$ cat src/rtl/alu_pkg.sv
// Shared ALU constants, pipeline register layouts and operand conditioning.
// Latency: n/a (definitions only).
// Backpressure: n/a (definitions only).
package alu_pkg;

    localparam logic OP_ADD = 1'b0;
    localparam logic OP_SUB = 1'b1;
    localparam int   XLEN   = 32;
    localparam int   HALF   = 16;

    // Stage A holds the finished low half plus the raw high operands.
    typedef struct packed {
        logic [HALF-1:0] lo_sum;
        logic            c16;
        logic            lo_zero;
        logic [HALF-1:0] hi_a;
        logic [HALF-1:0] hi_bx;
    } stage_a_t;

    // Stage B holds the complete result and its flags.
    typedef struct packed {
        logic [XLEN-1:0] sum;
        logic            c;
        logic            z;
        logic            n;
        logic            v;
    } result_t;

    // SUB is done as A + ~B + 1; the +1 enters as the low-half carry-in.
    function automatic logic [XLEN-1:0] cond_operand(input logic [XLEN-1:0] b, input logic op);
        return (op == OP_ADD) ? b : ~b;
    endfunction

endpackage

$ cat src/rtl/addsub_pipe32_if.sv
// Issue-side and writeback-side handshake bundle for the add/sub stage.
// Latency: n/a (wires only).
// Backpressure: valid/ready on both the operand and the result side.
interface addsub_pipe32_if
    import alu_pkg::*;
#(
    parameter int TAG_W = 4
);
    logic             in_valid;
    logic             in_ready;
    logic [XLEN-1:0]  in_a;
    logic [XLEN-1:0]  in_b;
    logic             in_op;
    logic [TAG_W-1:0] in_tag;

    logic             out_valid;
    logic             out_ready;
    logic [XLEN-1:0]  out_sum;
    logic             out_c;
    logic             out_z;
    logic             out_n;
    logic             out_v;
    logic [TAG_W-1:0] out_tag;

    // Upstream issuer and downstream consumer side.
    modport master (
        output in_valid, in_a, in_b, in_op, in_tag, out_ready,
        input  in_ready, out_valid, out_sum, out_c, out_z, out_n, out_v, out_tag
    );

    // The execution stage itself.
    modport slave (
        input  in_valid, in_a, in_b, in_op, in_tag, out_ready,
        output in_ready, out_valid, out_sum, out_c, out_z, out_n, out_v, out_tag
    );
endinterface

$ cat src/rtl/cla16.sv
// 16-bit carry-lookahead adder: four 4-bit groups under a second lookahead level.
// Latency: combinational.
// Backpressure: none.
module cla16 (
    input  logic [15:0] a_i,
    input  logic [15:0] b_i,
    input  logic        cin_i,
    output logic [15:0] sum_o,
    output logic        cout_o
);
    logic [15:0] g;
    logic [15:0] p;
    logic [15:0] c;
    logic [3:0]  gg;
    logic [3:0]  pg;
    logic [3:0]  gc;

    // Bit generate/propagate and the per-group generate/propagate terms.
    always_comb begin
        g  = a_i & b_i;
        p  = a_i ^ b_i;
        gg = '0;
        pg = '0;
        for (int k = 0; k < 4; k++) begin
            gg[k] = g[4*k+3]
                  | (p[4*k+3] & g[4*k+2])
                  | (p[4*k+3] & p[4*k+2] & g[4*k+1])
                  | ((&p[4*k+1 +: 3]) & g[4*k]);
            pg[k] = &p[4*k +: 4];
        end
    end

    // Second-level lookahead: group carry-ins and carry-out straight from cin.
    always_comb begin
        gc[0]  = cin_i;
        gc[1]  = gg[0] | (pg[0] & cin_i);
        gc[2]  = gg[1] | (pg[1] & gg[0]) | (pg[1] & pg[0] & cin_i);
        gc[3]  = gg[2] | (pg[2] & gg[1]) | (pg[2] & pg[1] & gg[0])
               | (pg[2] & pg[1] & pg[0] & cin_i);
        cout_o = gg[3] | (pg[3] & gg[2]) | (pg[3] & pg[2] & gg[1])
               | (pg[3] & pg[2] & pg[1] & gg[0]) | ((&pg) & cin_i);
    end

    // In-group carries from each group's carry-in, then the sum bits.
    always_comb begin
        c = '0;
        for (int k = 0; k < 4; k++) begin
            c[4*k]   = gc[k];
            c[4*k+1] = g[4*k] | (p[4*k] & gc[k]);
            c[4*k+2] = g[4*k+1] | (p[4*k+1] & g[4*k]) | (p[4*k+1] & p[4*k] & gc[k]);
            c[4*k+3] = g[4*k+2] | (p[4*k+2] & g[4*k+1]) | (p[4*k+2] & p[4*k+1] & g[4*k])
                     | ((&p[4*k +: 3]) & gc[k]);
        end
        sum_o = p ^ c;
    end

endmodule

$ cat src/rtl/addsub_pipe32.sv
// Two-stage 32-bit add/sub: low 16-bit half in stage A, high half plus flags in stage B.
// Latency: result valid two rising edges after accept; one op per cycle when unstalled.
// Backpressure: stage B holds on !out_ready, A holds behind it; in_ready drops only when both are full.
module addsub_pipe32
    import alu_pkg::*;
#(
    parameter int TAG_W = 4
) (
    input  logic           clk,
    input  logic           rst,
    input  logic           flush,
    addsub_pipe32_if.slave io
);
    logic [XLEN-1:0]  bx;
    logic [HALF-1:0]  lo_sum;
    logic             lo_c16;
    logic [HALF-1:0]  hi_sum;
    logic             hi_c32;

    logic             a_valid_q, a_valid_d;
    logic             b_valid_q, b_valid_d;
    stage_a_t         a_q, a_d;
    result_t          b_q, b_d;
    logic [TAG_W-1:0] a_tag_q;
    logic [TAG_W-1:0] b_tag_q;

    logic             b_free;
    logic             a_adv;
    logic             accept;

    assign bx = cond_operand(io.in_b, io.in_op);

    // Low half evaluated directly on the incoming operands.
    cla16 u_cla_lo (
        .a_i    (io.in_a[HALF-1:0]),
        .b_i    (bx[HALF-1:0]),
        .cin_i  (io.in_op),
        .sum_o  (lo_sum),
        .cout_o (lo_c16)
    );

    // High half evaluated from stage A registers with the registered mid carry.
    cla16 u_cla_hi (
        .a_i    (a_q.hi_a),
        .b_i    (a_q.hi_bx),
        .cin_i  (a_q.c16),
        .sum_o  (hi_sum),
        .cout_o (hi_c32)
    );

    // in_ready looks through to out_ready so a draining pipe never bubbles.
    assign b_free      = !b_valid_q || io.out_ready;
    assign a_adv       = a_valid_q && b_free;
    assign io.in_ready = !a_valid_q || b_free;
    assign accept      = io.in_valid && io.in_ready && !flush;

    // Stage A next contents: finished low half, high operands carried forward.
    always_comb begin
        a_d         = a_q;
        a_d.lo_sum  = lo_sum;
        a_d.c16     = lo_c16;
        a_d.lo_zero = (lo_sum == '0);
        a_d.hi_a    = io.in_a[XLEN-1:HALF];
        a_d.hi_bx   = bx[XLEN-1:HALF];
    end

    // Stage B next contents: full sum and NZCV; overflow judged on the conditioned operand.
    always_comb begin
        b_d     = b_q;
        b_d.sum = {hi_sum, a_q.lo_sum};
        b_d.c   = hi_c32;
        b_d.z   = a_q.lo_zero && (hi_sum == '0);
        b_d.n   = hi_sum[HALF-1];
        b_d.v   = (a_q.hi_a[HALF-1] == a_q.hi_bx[HALF-1]) && (hi_sum[HALF-1] != a_q.hi_a[HALF-1]);
    end

    // Occupancy next-state; flush empties both stages ahead of any accept or advance.
    always_comb begin
        a_valid_d = a_valid_q;
        b_valid_d = b_valid_q;
        if (flush) begin
            a_valid_d = 1'b0;
            b_valid_d = 1'b0;
        end else begin
            if (a_adv) begin
                b_valid_d = 1'b1;
            end else if (io.out_ready) begin
                b_valid_d = 1'b0;
            end
            if (accept) begin
                a_valid_d = 1'b1;
            end else if (a_adv) begin
                a_valid_d = 1'b0;
            end
        end
    end

    // Occupancy registers.
    always_ff @(posedge clk or posedge rst) begin
        if (rst) begin
            a_valid_q <= 1'b0;
            b_valid_q <= 1'b0;
        end else begin
            a_valid_q <= a_valid_d;
            b_valid_q <= b_valid_d;
        end
    end

    // Stage A data loads only on an accepted operation.
    always_ff @(posedge clk or posedge rst) begin
        if (rst) begin
            a_q     <= '0;
            a_tag_q <= '0;
        end else if (accept) begin
            a_q     <= a_d;
            a_tag_q <= io.in_tag;
        end
    end

    // Stage B data loads only when stage A moves forward, so a stalled result stays put.
    always_ff @(posedge clk or posedge rst) begin
        if (rst) begin
            b_q     <= '0;
            b_tag_q <= '0;
        end else if (a_adv && !flush) begin
            b_q     <= b_d;
            b_tag_q <= a_tag_q;
        end
    end

    assign io.out_valid = b_valid_q;
    assign io.out_sum   = b_q.sum;
    assign io.out_c     = b_q.c;
    assign io.out_z     = b_q.z;
    assign io.out_n     = b_q.n;
    assign io.out_v     = b_q.v;
    assign io.out_tag   = b_tag_q;

endmodule

$ cat src/flat_wrapper.sv
// flat-port wrapper written by rule: the top's interface ports become plain ports
module addsub_pipe32_flat import alu_pkg::*;
#(
    parameter int TAG_W = 4
)
  (clk, rst, flush, io_in_valid, io_in_a, io_in_b, io_in_op, io_in_tag, io_out_ready, io_in_ready, io_out_valid, io_out_sum, io_out_c, io_out_z, io_out_n, io_out_v, io_out_tag);
  addsub_pipe32_if #(.TAG_W(TAG_W)) io_i ();
  input  logic clk;
  input  logic rst;
  input  logic flush;
  input wire logic [$bits(io_i.in_valid)-1:0] io_in_valid;
  input wire logic [$bits(io_i.in_a)-1:0] io_in_a;
  input wire logic [$bits(io_i.in_b)-1:0] io_in_b;
  input wire logic [$bits(io_i.in_op)-1:0] io_in_op;
  input wire logic [$bits(io_i.in_tag)-1:0] io_in_tag;
  input wire logic [$bits(io_i.out_ready)-1:0] io_out_ready;
  output wire logic [$bits(io_i.in_ready)-1:0] io_in_ready;
  output wire logic [$bits(io_i.out_valid)-1:0] io_out_valid;
  output wire logic [$bits(io_i.out_sum)-1:0] io_out_sum;
  output wire logic [$bits(io_i.out_c)-1:0] io_out_c;
  output wire logic [$bits(io_i.out_z)-1:0] io_out_z;
  output wire logic [$bits(io_i.out_n)-1:0] io_out_n;
  output wire logic [$bits(io_i.out_v)-1:0] io_out_v;
  output wire logic [$bits(io_i.out_tag)-1:0] io_out_tag;
  assign io_i.in_valid = io_in_valid;
  assign io_i.in_a = io_in_a;
  assign io_i.in_b = io_in_b;
  assign io_i.in_op = io_in_op;
  assign io_i.in_tag = io_in_tag;
  assign io_i.out_ready = io_out_ready;
  assign io_in_ready = io_i.in_ready;
  assign io_out_valid = io_i.out_valid;
  assign io_out_sum = io_i.out_sum;
  assign io_out_c = io_i.out_c;
  assign io_out_z = io_i.out_z;
  assign io_out_n = io_i.out_n;
  assign io_out_v = io_i.out_v;
  assign io_out_tag = io_i.out_tag;
  addsub_pipe32 #(.TAG_W(TAG_W)) u_core (.clk(clk), .rst(rst), .flush(flush), .io(io_i));
endmodule
$ cat config.mk
export PLATFORM = asap7
export DESIGN_NAME = addsub_pipe32_flat
export DESIGN_NICKNAME = d
export VERILOG_FILES = /design/src/rtl/alu_pkg.sv /design/src/rtl/addsub_pipe32_if.sv /design/src/rtl/cla16.sv /design/src/rtl/addsub_pipe32.sv /design/src/flat_wrapper.sv
export SDC_FILE = /design/constraint.sdc
export NUM_CORES = 1
export LEC_CHECK = 0
export BUFFER_PORTS_ARGS = -buffer_cell BUFx4_ASAP7_75t_R
export CORE_MARGIN = 1
export CORE_UTILIZATION = 45
export CORNER = TC
export CTS_BUF_LIST = BUFx4_ASAP7_75t_R
export DETAILED_ROUTE_END_ITERATION = 10
export GPL_TIMING_DRIVEN = 0
export HOLD_SLACK_MARGIN = 5.0
export PLACE_DENSITY = 0.69
export SYNTH_ARGS = -nofsm -noshare
export SYNTH_HDL_FRONTEND = slang
export SYNTH_HIERARCHICAL = 1
export SYNTH_MINIMUM_KEEP_SIZE = 0
export SYNTH_SLANG_ARGS = --single-unit
$ cat constraint.sdc
# times in ps, capacitances in fF
create_clock -name clk -period 850 [get_ports clk]
set_input_delay 42.5 -clock clk [delete_from_list [all_inputs] [get_ports clk]]
set_output_delay 42.5 -clock clk [all_outputs]
set_load 2 [all_outputs]
==> results of run 1 <==
## worst paths after layout
kind / to / slack [ps] / cells past startpoint
worst max-delay path: u_core/a_q[32]$_DFFE_PP0P_ / 395 / 14
worst min-delay path: u_core/io.out_tag[1]$_DFFE_PP0P_ / 21 / 3
worst max register to register: u_core/io.out_z$_DFFE_PP0P_ / 441 / 9
worst min register to register: u_core/io.out_sum[12]$_DFFE_PP0P_ / 56 / 1
max in group asynchronous: u_core/a_q[11]$_DFFE_PP0P_ / 705 / 5
min in group clk: u_core/a_valid_q$_DFFE_PP0P_ / 21 / 4
## kinds of logic after synthesis
family,count (synthesis),share of synthesized area
flip-flops,95,0.390
AO/OA/AOI/OAI,151,0.179
other,1,0.000474
XOR/XNOR,82,0.144
buffers and inverters,172,0.102
adder cells (fa/ha/maj),26,0.0464
AND/OR/NAND/NOR,131,0.138
## metrics by stage
step / instance area, um2 / util / instances / power [mW] / hold WS [ps]
6_report: 114 / 0.572 / 992 / 0.508 / 21.0
5_1_grt: 114 / 0.572 / 992 / 0.527 / 18.1
4_1_cts: 114 / 0.572 / 992 / 0.509 / 18.0
3_5_place_dp: 112 / 0.559 / 973 / 0.434 / 58.2
3_3_place_gp: 111 / 0.556 / 971 / 0.432 / 57.7
2_1_floorplan: 96.4 / - / 752 / 0.370 / 52.6
## power breakdown
group          internal, mW  switching, mW  total, mW
clock network        0.0251         0.0533     0.0784
logic                 0.137          0.112      0.248
registers             0.166         0.0156      0.181
total                 0.327          0.181      0.508
## flip-flops by register name, summed over array words and instances (netlist names)
name                 cells
u_core/io.out_tag        4
u_core/io.out_c          1
u_core/io.out_v          1
u_core/io.out_valid      1
u_core/a_q              50
u_core/io.out_sum       31
u_core/a_tag_q           4
u_core/io.out_z          1
u_core/a_valid_q         1
u_core/io.out_n          1
## worst max-delay path, cell delays in order
cell      delay (ps)
BUFx4             29
BUFx2             41
BUFx2             47
XOR2x2            47
XOR2x2            31
AND3x1            21
OA211x2           37
AOI221x1          39
NAND2x1           15
AO32x2            44
XNOR2x1           26
OR4x1             42
NOR2x1            14
AO31x2            22
## layout make-up
| class | count | area share |
|---|---|---|
| inverters | 133 | 0.0513 |
| multi-input cells | 390 | 0.409 |
| well taps | 104 | 0.0265 |
| plain buffers | 39 | 0.0313 |
| repair buffers | 120 | 0.110 |
| flip-flops and latches | 95 | 0.315 |
| clock buffers | 9 | 0.00803 |
| clock inverters | 7 | 0.0124 |
| tie cells | 95 | 0.0363 |
## per-layer routing
layer  vias up  part of all wire  track usage
M1        2473                 -            -
M2        3635              0.38        0.219
M3         413              0.47        0.175
M4          71              0.11       0.0249
M5           0             0.036       0.0258
M6           0                 0            0
M7           -                 0            0
## cells in the final DEF, fill, tap and decap left out, types with 5 or more instances in the layout
cell type / instances
BUFx6f: 8
XNOR2x2: 8
AO22x1: 8
FAx1: 12
INVx1: 131
AND2x2: 12
OR4x1: 60
AND3x1: 26
BUFx3: 5
OA21x2: 82
MAJx2: 14
OR2x2: 9
AOI21x1: 20
AO21x1: 28
NAND2x1: 5
BUFx2: 27
TIEHIx1: 95
BUFx4: 124
XOR2x2: 64
NOR2x1: 11
XOR2x1: 8
DFFASRHQNx1: 95
## what timing repair did
item,in CTS,in global routing
hold buffers,3,0
hold endpoints to repair,4,0
setup endpoints to repair,0,0
==> out/qor.yml, run 1 <==
place:
  gp_congestion: 0.573
  place_ws_ps: 324
  port_buffers: 115
  dpl.hpwl_um: 1520
pwr:
  vdd_drop_max_uv: 1200
  powerDensity_nw_per_um2: 4440
  power.leakage_nw: 81.4
timing:
  finalSetupViolCount: 0
  hold_viol_final: 0
  finalSetupTns_ps: 0
  rsz0062_at_grt: "false"
  min_period_ps: 455
  slew_headroom: 0.590
  drv_slew: 0
  max_freq_mhz: 2200
  tightest_slew_ps: 131
  clock_skew_ps: 5.65
  period_share: 0.535
  fin_ws_ps: 395
cts:
  cts_resized: 0
  numCtsBuffers: 9
  cts_setup_buffers: 0
  clock_sinks: 95
  root_buffer: "BUFx4"
  clk_latency_ps: 68
  clk_pin_slew_ps: 31
  tritoncts: "built"
  ctsHtreeMaxLevel: 3
  cts_buffer_depth: 2
min_path:
  hp-class: "input pin to asynchronous set/reset pin"
detailed_routing:
  drt-m2-wl_um: 739
  antenna_left: 0
  totalWireLength_um: 1930
  wl_m3_um: 906
  drt_iter0_drc: 131
  dr.pass1.iters: 5
  num_vias: 6592
  via_per_inst: 6.65
  m4WireLength_um: 210
  drc: 0
  wl_per_cell_um: 1.94
logic_synthesis:
  yosysTopAreaCell: "DFFASRHQNx1"
  ys_dominant_reg_cell: "DFFASRHQNx1"
  synth_top_area_frac: 0.390
  ys_async_sr_fraction: 1.00
  yosys.cell_types.count: 35
  netlist_instances: 658
  synth_area_um2: 92.3
  ys_seq_area_frac: 0.390
  avgSynthCellArea_um2: 0.140
  yosys_warnings: 35
  yosysMostFrequentCell: "INVx1"
  synth.top_cells.by_area: "DFFASRHQNx1 39%, XOR2x2 11%, OA21x2 9.1%, OR4x1 6.6%, INVx1 6.3%"
  synth_common_cells: "132 x INVx1, 95 x DFFASRHQNx1, 82 x OA21x2, 64 x XOR2x2, 60 x OR4x1"
  synth_seq_cells: 95
global_route:
  grtUsageTotal: 0.0906
  grt_max_degree: 42
  grt_pass1_vias: 6075
  grt_pass1_wl_um: 3080
  overflow: 0
final_layout:
  syn2layout_area_growth_pct: 23.9
  multi_input_area_um2: 46.8
  nNetsFinal: 969
  drive_gt1_frac: 0.426
  n_fill_cell: 1134
  seq_area_um2: 36.0
  diodes: 0
critical_path:
  setup.worst_path.start_class: "input pin"
  startpoint: "io_in_op"
  crit_arrival_ps: 505
  worstReg2RegStart: "u_core/a_q[21]$_DFFE_PP0P_"
  crit_required_ps: 900
  critPathCaptureType: "flop"
  critPathKind: "input pin to flop"
  crit_fanout: 10
run_status:
  outcome: "finished clean"
floorplan:
  die_w_um: 16.3
  ios: 116
  dieHeight_um: 16.3
  rows: 52
  initial_core_util: 0.461
  die_area_um2: 266
  core_area_um2: 200
run:
  cap_violations: 0
Power figures use the tool's default switching activity.
==> inputs of run 2 (changes only) <==
ABC_AREA = 1   (was unset)
clock period = 470 ps   (was 850 ps; I/O delays follow)
==> out/qor.yml, run 2 <==
run_status:
  outcome: "finished clean"
cts:
  clk_latency_ps: 66
  clk_pin_slew_ps: 27
  ctsHtreeMaxLevel: 3
  numCtsBuffers: 9
  tritoncts: "built"
  root_buffer: "BUFx4"
  clock_sinks: 95
  cts_buffer_depth: 2
global_route:
  overflow: 0
  grt_max_degree: 46
  grtUsageTotal: 0.0794
  grt_pass1_wl_um: 2920
  grt_pass1_vias: 6306
logic_synthesis:
  ys_dominant_reg_cell: "DFFASRHQNx1"
  ys_seq_area_frac: 0.369
  yosys.cell_types.count: 26
  synth.top_cells.by_area: "DFFASRHQNx1 37%, NOR2x1 11%, AOI21x1 7.0%, NAND2x1 6.8%, INVx1 6.7%"
  synth_seq_cells: 95
  yosys_warnings: 35
  yosysTopAreaCell: "DFFASRHQNx1"
  netlist_instances: 745
  synth_area_um2: 97.7
  ys_async_sr_fraction: 1.00
  yosysMostFrequentCell: "INVx1"
  avgSynthCellArea_um2: 0.131
  synth_top_area_frac: 0.369
  synth_common_cells: "149 x INVx1, 121 x NOR2x1, 95 x DFFASRHQNx1, 76 x NAND2x1, 59 x AOI21x1"
floorplan:
  rows: 54
  die_w_um: 16.7
  initial_core_util: 0.456
  core_area_um2: 214
  die_area_um2: 280
  ios: 116
  dieHeight_um: 16.7
critical_path:
  startpoint: "io_in_op"
  r2r_cells: 15
  worstReg2RegStart: "u_core/a_q[21]$_DFFE_PP0P_"
  crit_arrival_ps: 463
  reg2reg_to: "u_core/io.out_z$_DFFE_PP0P_"
  crit_required_ps: 515
  critPathKind: "input pin to flop"
  rrSetupSlack_ps: 82
  critPathCaptureType: "flop"
  crit_fanout: 10
  setup.worst_path.start_class: "input pin"
final_layout:
  top_register: "u_core/a_q"
  nNetsFinal: 1132
  n_fill_cell: 1177
  mostFrequentLayoutCells: "148 x INVx1, 126 x BUFx4, 121 x NOR2x1"
  largest_reg_flops: 50
  syn2layout_area_growth_pct: 27.8
  drive_gt1_frac: 0.333
  diodes: 0
  final_common_cell: "INVx1"
min_path:
  worstHoldStart: "io_in_b[21]"
  min_path_cells: 4
  hp-class: "input pin to flop"
  hold_end: "u_core/a_q[5]$_DFFE_PP0P_"
timing:
  slew_headroom: 0.743
  finalSetupViolCount: 0
  drv_slew: 0
  period_share: 0.888
  rsz0062_at_grt: "false"
  clock_skew_ps: 5.03
  whs_ps: 9.27
  min_period_ps: 417
  max_freq_mhz: 2400
  hold_viol_final: 0
  finalSetupTns_ps: 0
  tightest_slew_ps: 82.2
pwr:
  power.leakage_nw: 84.6
  clkPwrFrac: 0.133
  vdd_drop_max_uv: 2610
  p_int_mw: 0.574
  pwr-share-comb: 0.524
  powerDensity_nw_per_um2: 7560
  p_seq_frac: 0.344
  switching_share: 0.391
  power_switching_mw: 0.369
  total_power_mw: 0.943
detailed_routing:
  wl_per_cell_um: 1.50
  via_per_inst: 5.58
  dr.pass1.iters: 3
  totalWireLength_um: 1740
  drt_iter0_drc: 72
  num_vias: 6463
  drc: 0
  antenna_left: 0
place:
  port_buffers: 115
  dpl.hpwl_um: 1410
  gp_congestion: 0.541
run:
  cap_violations: 0
==> run 2: worst max-delay path, cell delays in order <==
cell and delay [ps]:
BUFx4 26, BUFx2 28, BUFx2 39, XOR2x2 48
XOR2x2 32, AND2x2 25, NAND2x1 18, INVx1 13
NAND2x1 15, NOR2x1 21, NOR2x1 20, FAx1 75
NOR2x1 24, NAND2x1 12, NOR2x1 13, NAND2x1 11
OAI21x1 12
==> run 2: logic make-up (layout without fill, tap and decap cells) <==
family | Yosys count | count (layout) | share of synthesized area
AO/OA/AOI/OAI | 150 | 150 | 0.168
adder cells (fa/ha/maj) | 14 | 14 | 0.0278
XOR/XNOR | 74 | 74 | 0.122
AND/OR/NAND/NOR | 234 | 234 | 0.220
other | 1 | 95 | 0.000448
buffers and inverters | 177 | 389 | 0.0921
flip-flops | 95 | 95 | 0.369
==> run 2: worst max path at each step <==
stage	to	slack, ps
6_report	u_core/a_q[32]$_DFFE_PP0P_	53
2_1_floorplan	u_core/a_q[32]$_DFFE_PP0P_	47
3_3_place_gp	u_core/a_q[32]$_DFFE_PP0P_	-25
4_1_cts	u_core/a_q[32]$_DFFE_PP0P_	51
5_1_grt	u_core/a_q[32]$_DFFE_PP0P_	37
3_5_place_dp	u_core/a_q[32]$_DFFE_PP0P_	-24
==> run 2: stage by stage <==
step / setup slack [ps] / util / std cells / cell area, um2
after global placement: -24.9 / 0.545 / 1062 / 117
after global routing: 37.4 / 0.583 / 1159 / 125
after CTS: 51.2 / 0.581 / 1154 / 124
final: 52.7 / 0.583 / 1159 / 125
after detailed placement: -24.5 / 0.549 / 1064 / 118
after floorplan: 47.2 / - / 839 / 102
==> run 2: power by group through the flow <==
stage / Combinational (mW) / Clock [mW] / Sequential (mW)
2_1_floorplan: 0.375 / 0 / 0.328
3_3_place_gp: 0.481 / 0 / 0.332
3_5_place_dp: 0.486 / 0 / 0.331
4_1_cts: 0.498 / 0.127 / 0.325
5_1_grt: 0.522 / 0.134 / 0.327
6_report: 0.494 / 0.125 / 0.324
==> run 2: metal layers <==
| metal | global-route usage | part of all wire | wire length, um | vias to the layer above |
|---|---|---|---|---|
| M7 | 0 | 0 | 0 | - |
| M4 | 0.0236 | 0.063 | 110 | 70 |
| M6 | 0 | 0 | 0 | 0 |
| M3 | 0.153 | 0.47 | 827 | 228 |
| M2 | 0.190 | 0.43 | 741 | 3461 |
| M1 | - | - | - | 2704 |
| M5 | 0.0238 | 0.037 | 64 | 0 |
==> run 2: layout make-up <==
type | instances | area, um2 | area share
Buffer | 26 | 2.36 | 0.0189
Clock buffer | 11 | 1.12 | 0.00900
Clock inverter | 5 | 0.335 | 0.00269
Inverter | 151 | 6.66 | 0.0534
Multi-Input combinational cell | 472 | 52.6 | 0.422
Sequential cell | 95 | 36.0 | 0.289
Tap cell | 108 | 3.15 | 0.0252
Tie cell | 95 | 4.16 | 0.0333
Timing Repair Buffer | 196 | 18.4 | 0.147
==> run 2: repair_timing <==
item,4_1_cts,5_1_grt
setup buffers,0,0
endpoints found under the hold margin,105,5
gates resized for setup,0,0
hold buffers,74,5
==> inputs of run 3 (changes only) <==
SYNTH_HIERARCHICAL = unset   (was 1)
SYNTH_MINIMUM_KEEP_SIZE = unset   (was 0)
==> out/qor.yml, run 3 <==
logic_synthesis:
  synth_simple_gate_area_frac: 0.193
  ys_seq_area_frac: 0.397
  synth.top_cells.by_area: "DFFASRHQNx1 40%, XOR2x2 11%, AO21x1 7.8%, NOR2x1 6.5%, INVx1 5.4%"
  synth_area_um2: 90.7
  synth_common_cells: "111 x INVx1, 95 x DFFASRHQNx1, 81 x AO21x1, 67 x NOR2x1, 60 x XOR2x2"
  netlist_instances: 662
  synth_xor_xnor_area_share: 0.135
  ys_async_sr_fraction: 1.00
  yosys.cell_types.count: 29
  avgSynthCellArea_um2: 0.137
  ys_dominant_reg_cell: "DFFASRHQNx1"
  yosysMostFrequentCell: "INVx1"
  synth_compound_area_frac: 0.160
  synth_top_area_frac: 0.397
  synth_comb_area_leader: "simple AND/OR/NAND/NOR gates"
  yosysTopAreaCell: "DFFASRHQNx1"
  synthAdderAreaFrac: 0.0365
  yosys_warnings: 1
  synth_seq_cells: 95
critical_path:
  setup.worst_path.start_class: "flop"
  worstReg2RegStart: "u_core.a_q[0]$_DFFE_PP0P_"
  r2r_cells: 12
  rrSetupSlack_ps: 20
  critPathCaptureType: "flop"
  crit_fanout: 3
  startpoint: "u_core.a_q[0]$_DFFE_PP0P_"
  crit_arrival_ps: 498
  reg2reg_to: "u_core.io.out_z$_DFFE_PP0P_"
  crit_required_ps: 518
  critPathKind: "flop to flop"
  crit_end: "u_core.io.out_z$_DFFE_PP0P_"
run:
  cap_violations: 0
timing:
  period_share: 0.956
  slew_headroom: 0.615
  whs_ps: 5.83
  tightest_slew_ps: 123
  finalSetupTns_ps: 0
  clock_skew_ps: 4.23
  max_freq_mhz: 2220
  min_period_ps: 450
  hold_viol_final: 0
  finalSetupViolCount: 0
  drv_slew: 0
  rsz0062_at_grt: "false"
final_layout:
  drive_gt1_frac: 0.348
  syn2layout_area_growth_pct: 26.6
  largest_reg_flops: 50
  final_common_cell: "BUFx4"
  fin_util: 0.578
  mostFrequentLayoutCells: "125 x BUFx4, 110 x INVx1, 95 x DFFASRHQNx1, 95 x TIEHIx1, 81 x AO21x1"
  diodes: 0
  top_register: "u_core.a_q"
  n_fill_cell: 1151
  nNetsFinal: 1014
detailed_routing:
  num_vias: 6295
  m4WireLength_um: 158
  drc: 0
  via_per_inst: 6.08
  wl_m3_um: 881
  totalWireLength_um: 1790
  drt-m2-wl_um: 672
  dr.pass1.iters: 2
  antenna_left: 0
  wl_per_cell_um: 1.72
  drt_iter0_drc: 102
global_route:
  grt_pass1_vias: 6126
  grt_max_degree: 34
  grtUsageTotal: 0.0866
  grt_pass1_wl_um: 2910
  overflow: 0
floorplan:
  die_w_um: 16.2
  dieHeight_um: 16.2
  die_area_um2: 262
  core_area_um2: 199
  rows: 52
  initial_core_util: 0.457
  ios: 116
cts:
  root_buffer: "BUFx4"
  clk_pin_slew_ps: 28
  clock_sinks: 95
  clk_latency_ps: 66
  cts_resized: 0
  ctsHtreeMaxLevel: 3
  tritoncts: "built"
  cts_buffer_depth: 2
  numCtsBuffers: 9
place:
  port_buffers: 114
  dpl.hpwl_um: 1480
  gp_congestion: 0.567
min_path:
  hp-class: "input pin to flop"
  min_path_cells: 4
pwr:
  power.leakage_nw: 78.0
  vdd_drop_max_uv: 2290
  powerDensity_nw_per_um2: 7480
run_status:
  outcome: "finished clean"
run 3: where the power goes:
group / switching (mW) / internal [mW]
Combinational: 0.205 / 0.216
Clock: 0.0787 / 0.0453
Sequential: 0.0337 / 0.280
run 3: through the flow:
step / instances / instance area (um2) / total power [mW] / setup slack (ps)
2_1_floorplan: 756 / 94.8 / 0.622 / 40.4
6_report: 1036 / 115 / 0.858 / 20.5
4_1_cts: 1030 / 114 / 0.861 / 8.40
5_1_grt: 1036 / 115 / 0.891 / 9.10
3_5_place_dp: 976 / 110 / 0.736 / 12.5
3_3_place_gp: 974 / 109 / 0.732 / 13.0
run 3: worst min path at each step:
stage                             from  slack (ps)                                to
after floorplan            io_in_a[29]          31        u_core.a_q[29]$_DFFE_PP0P_
after global placement    io_in_tag[2]          56     u_core.a_tag_q[2]$_DFFE_PP0P_
after detailed placement           rst          55  u_core.io.out_tag[3]$_DFFE_PP0P_
after CTS                  io_in_b[23]           5         u_core.a_q[7]$_DFFE_PP0P_
after global routing       io_in_a[15]           6        u_core.a_q[33]$_DFFE_PP0P_
final                      io_in_a[15]           6        u_core.a_q[33]$_DFFE_PP0P_
run 3: logic make-up (layout without fill, tap and decap cells):
kind of cell,count (synthesis),count (layout)
other,1,95
DFF,95,95
buffers and inverters,135,311
adders and majority gates,18,18
and+or+nand+nor,190,190
AOI/OAI and AO/OA,147,147
xor gates and xnor gates,76,76
run 3: critical path, cell delays in order, from the launching register on:
cell         delay [ps]
DFFASRHQNx1          70
INVx1                19
OA21x2               24
INVx1                 7
AO21x1               27
OR3x1                39
AND2x2               29
OA21x2               31
OAI21x1              18
FAx1                 63
AND4x1               38
AND5x1               41
AO32x1               25
run 3: area by class of cell:
class | instances | area [um2] | area share
clock buffers | 11 | 1.12 | 0.00978
multi-input cells | 431 | 47.6 | 0.414
flip-flops and latches | 95 | 36.0 | 0.314
tie cells | 95 | 4.16 | 0.0362
clock inverters | 5 | 0.321 | 0.00279
plain buffers | 24 | 2.20 | 0.0192
repair buffers | 160 | 15.5 | 0.135
inverters | 111 | 4.88 | 0.0425
well taps | 104 | 3.03 | 0.0264
run 3: what timing repair did:
item,in CTS,in global routing
hold endpoints to repair,55,3
setup endpoints to repair,0,1
hold buffers,38,3
setup buffers,0,3
run 3: routing by layer:
layer,global-route usage,share of wire,vias to the layer above
M4,0.0197,0.088,73
M5,0.0296,0.042,0
M1,-,-,2466
M7,0,0,-
M6,0,0,0
M2,0.194,0.38,3417
M3,0.179,0.49,339
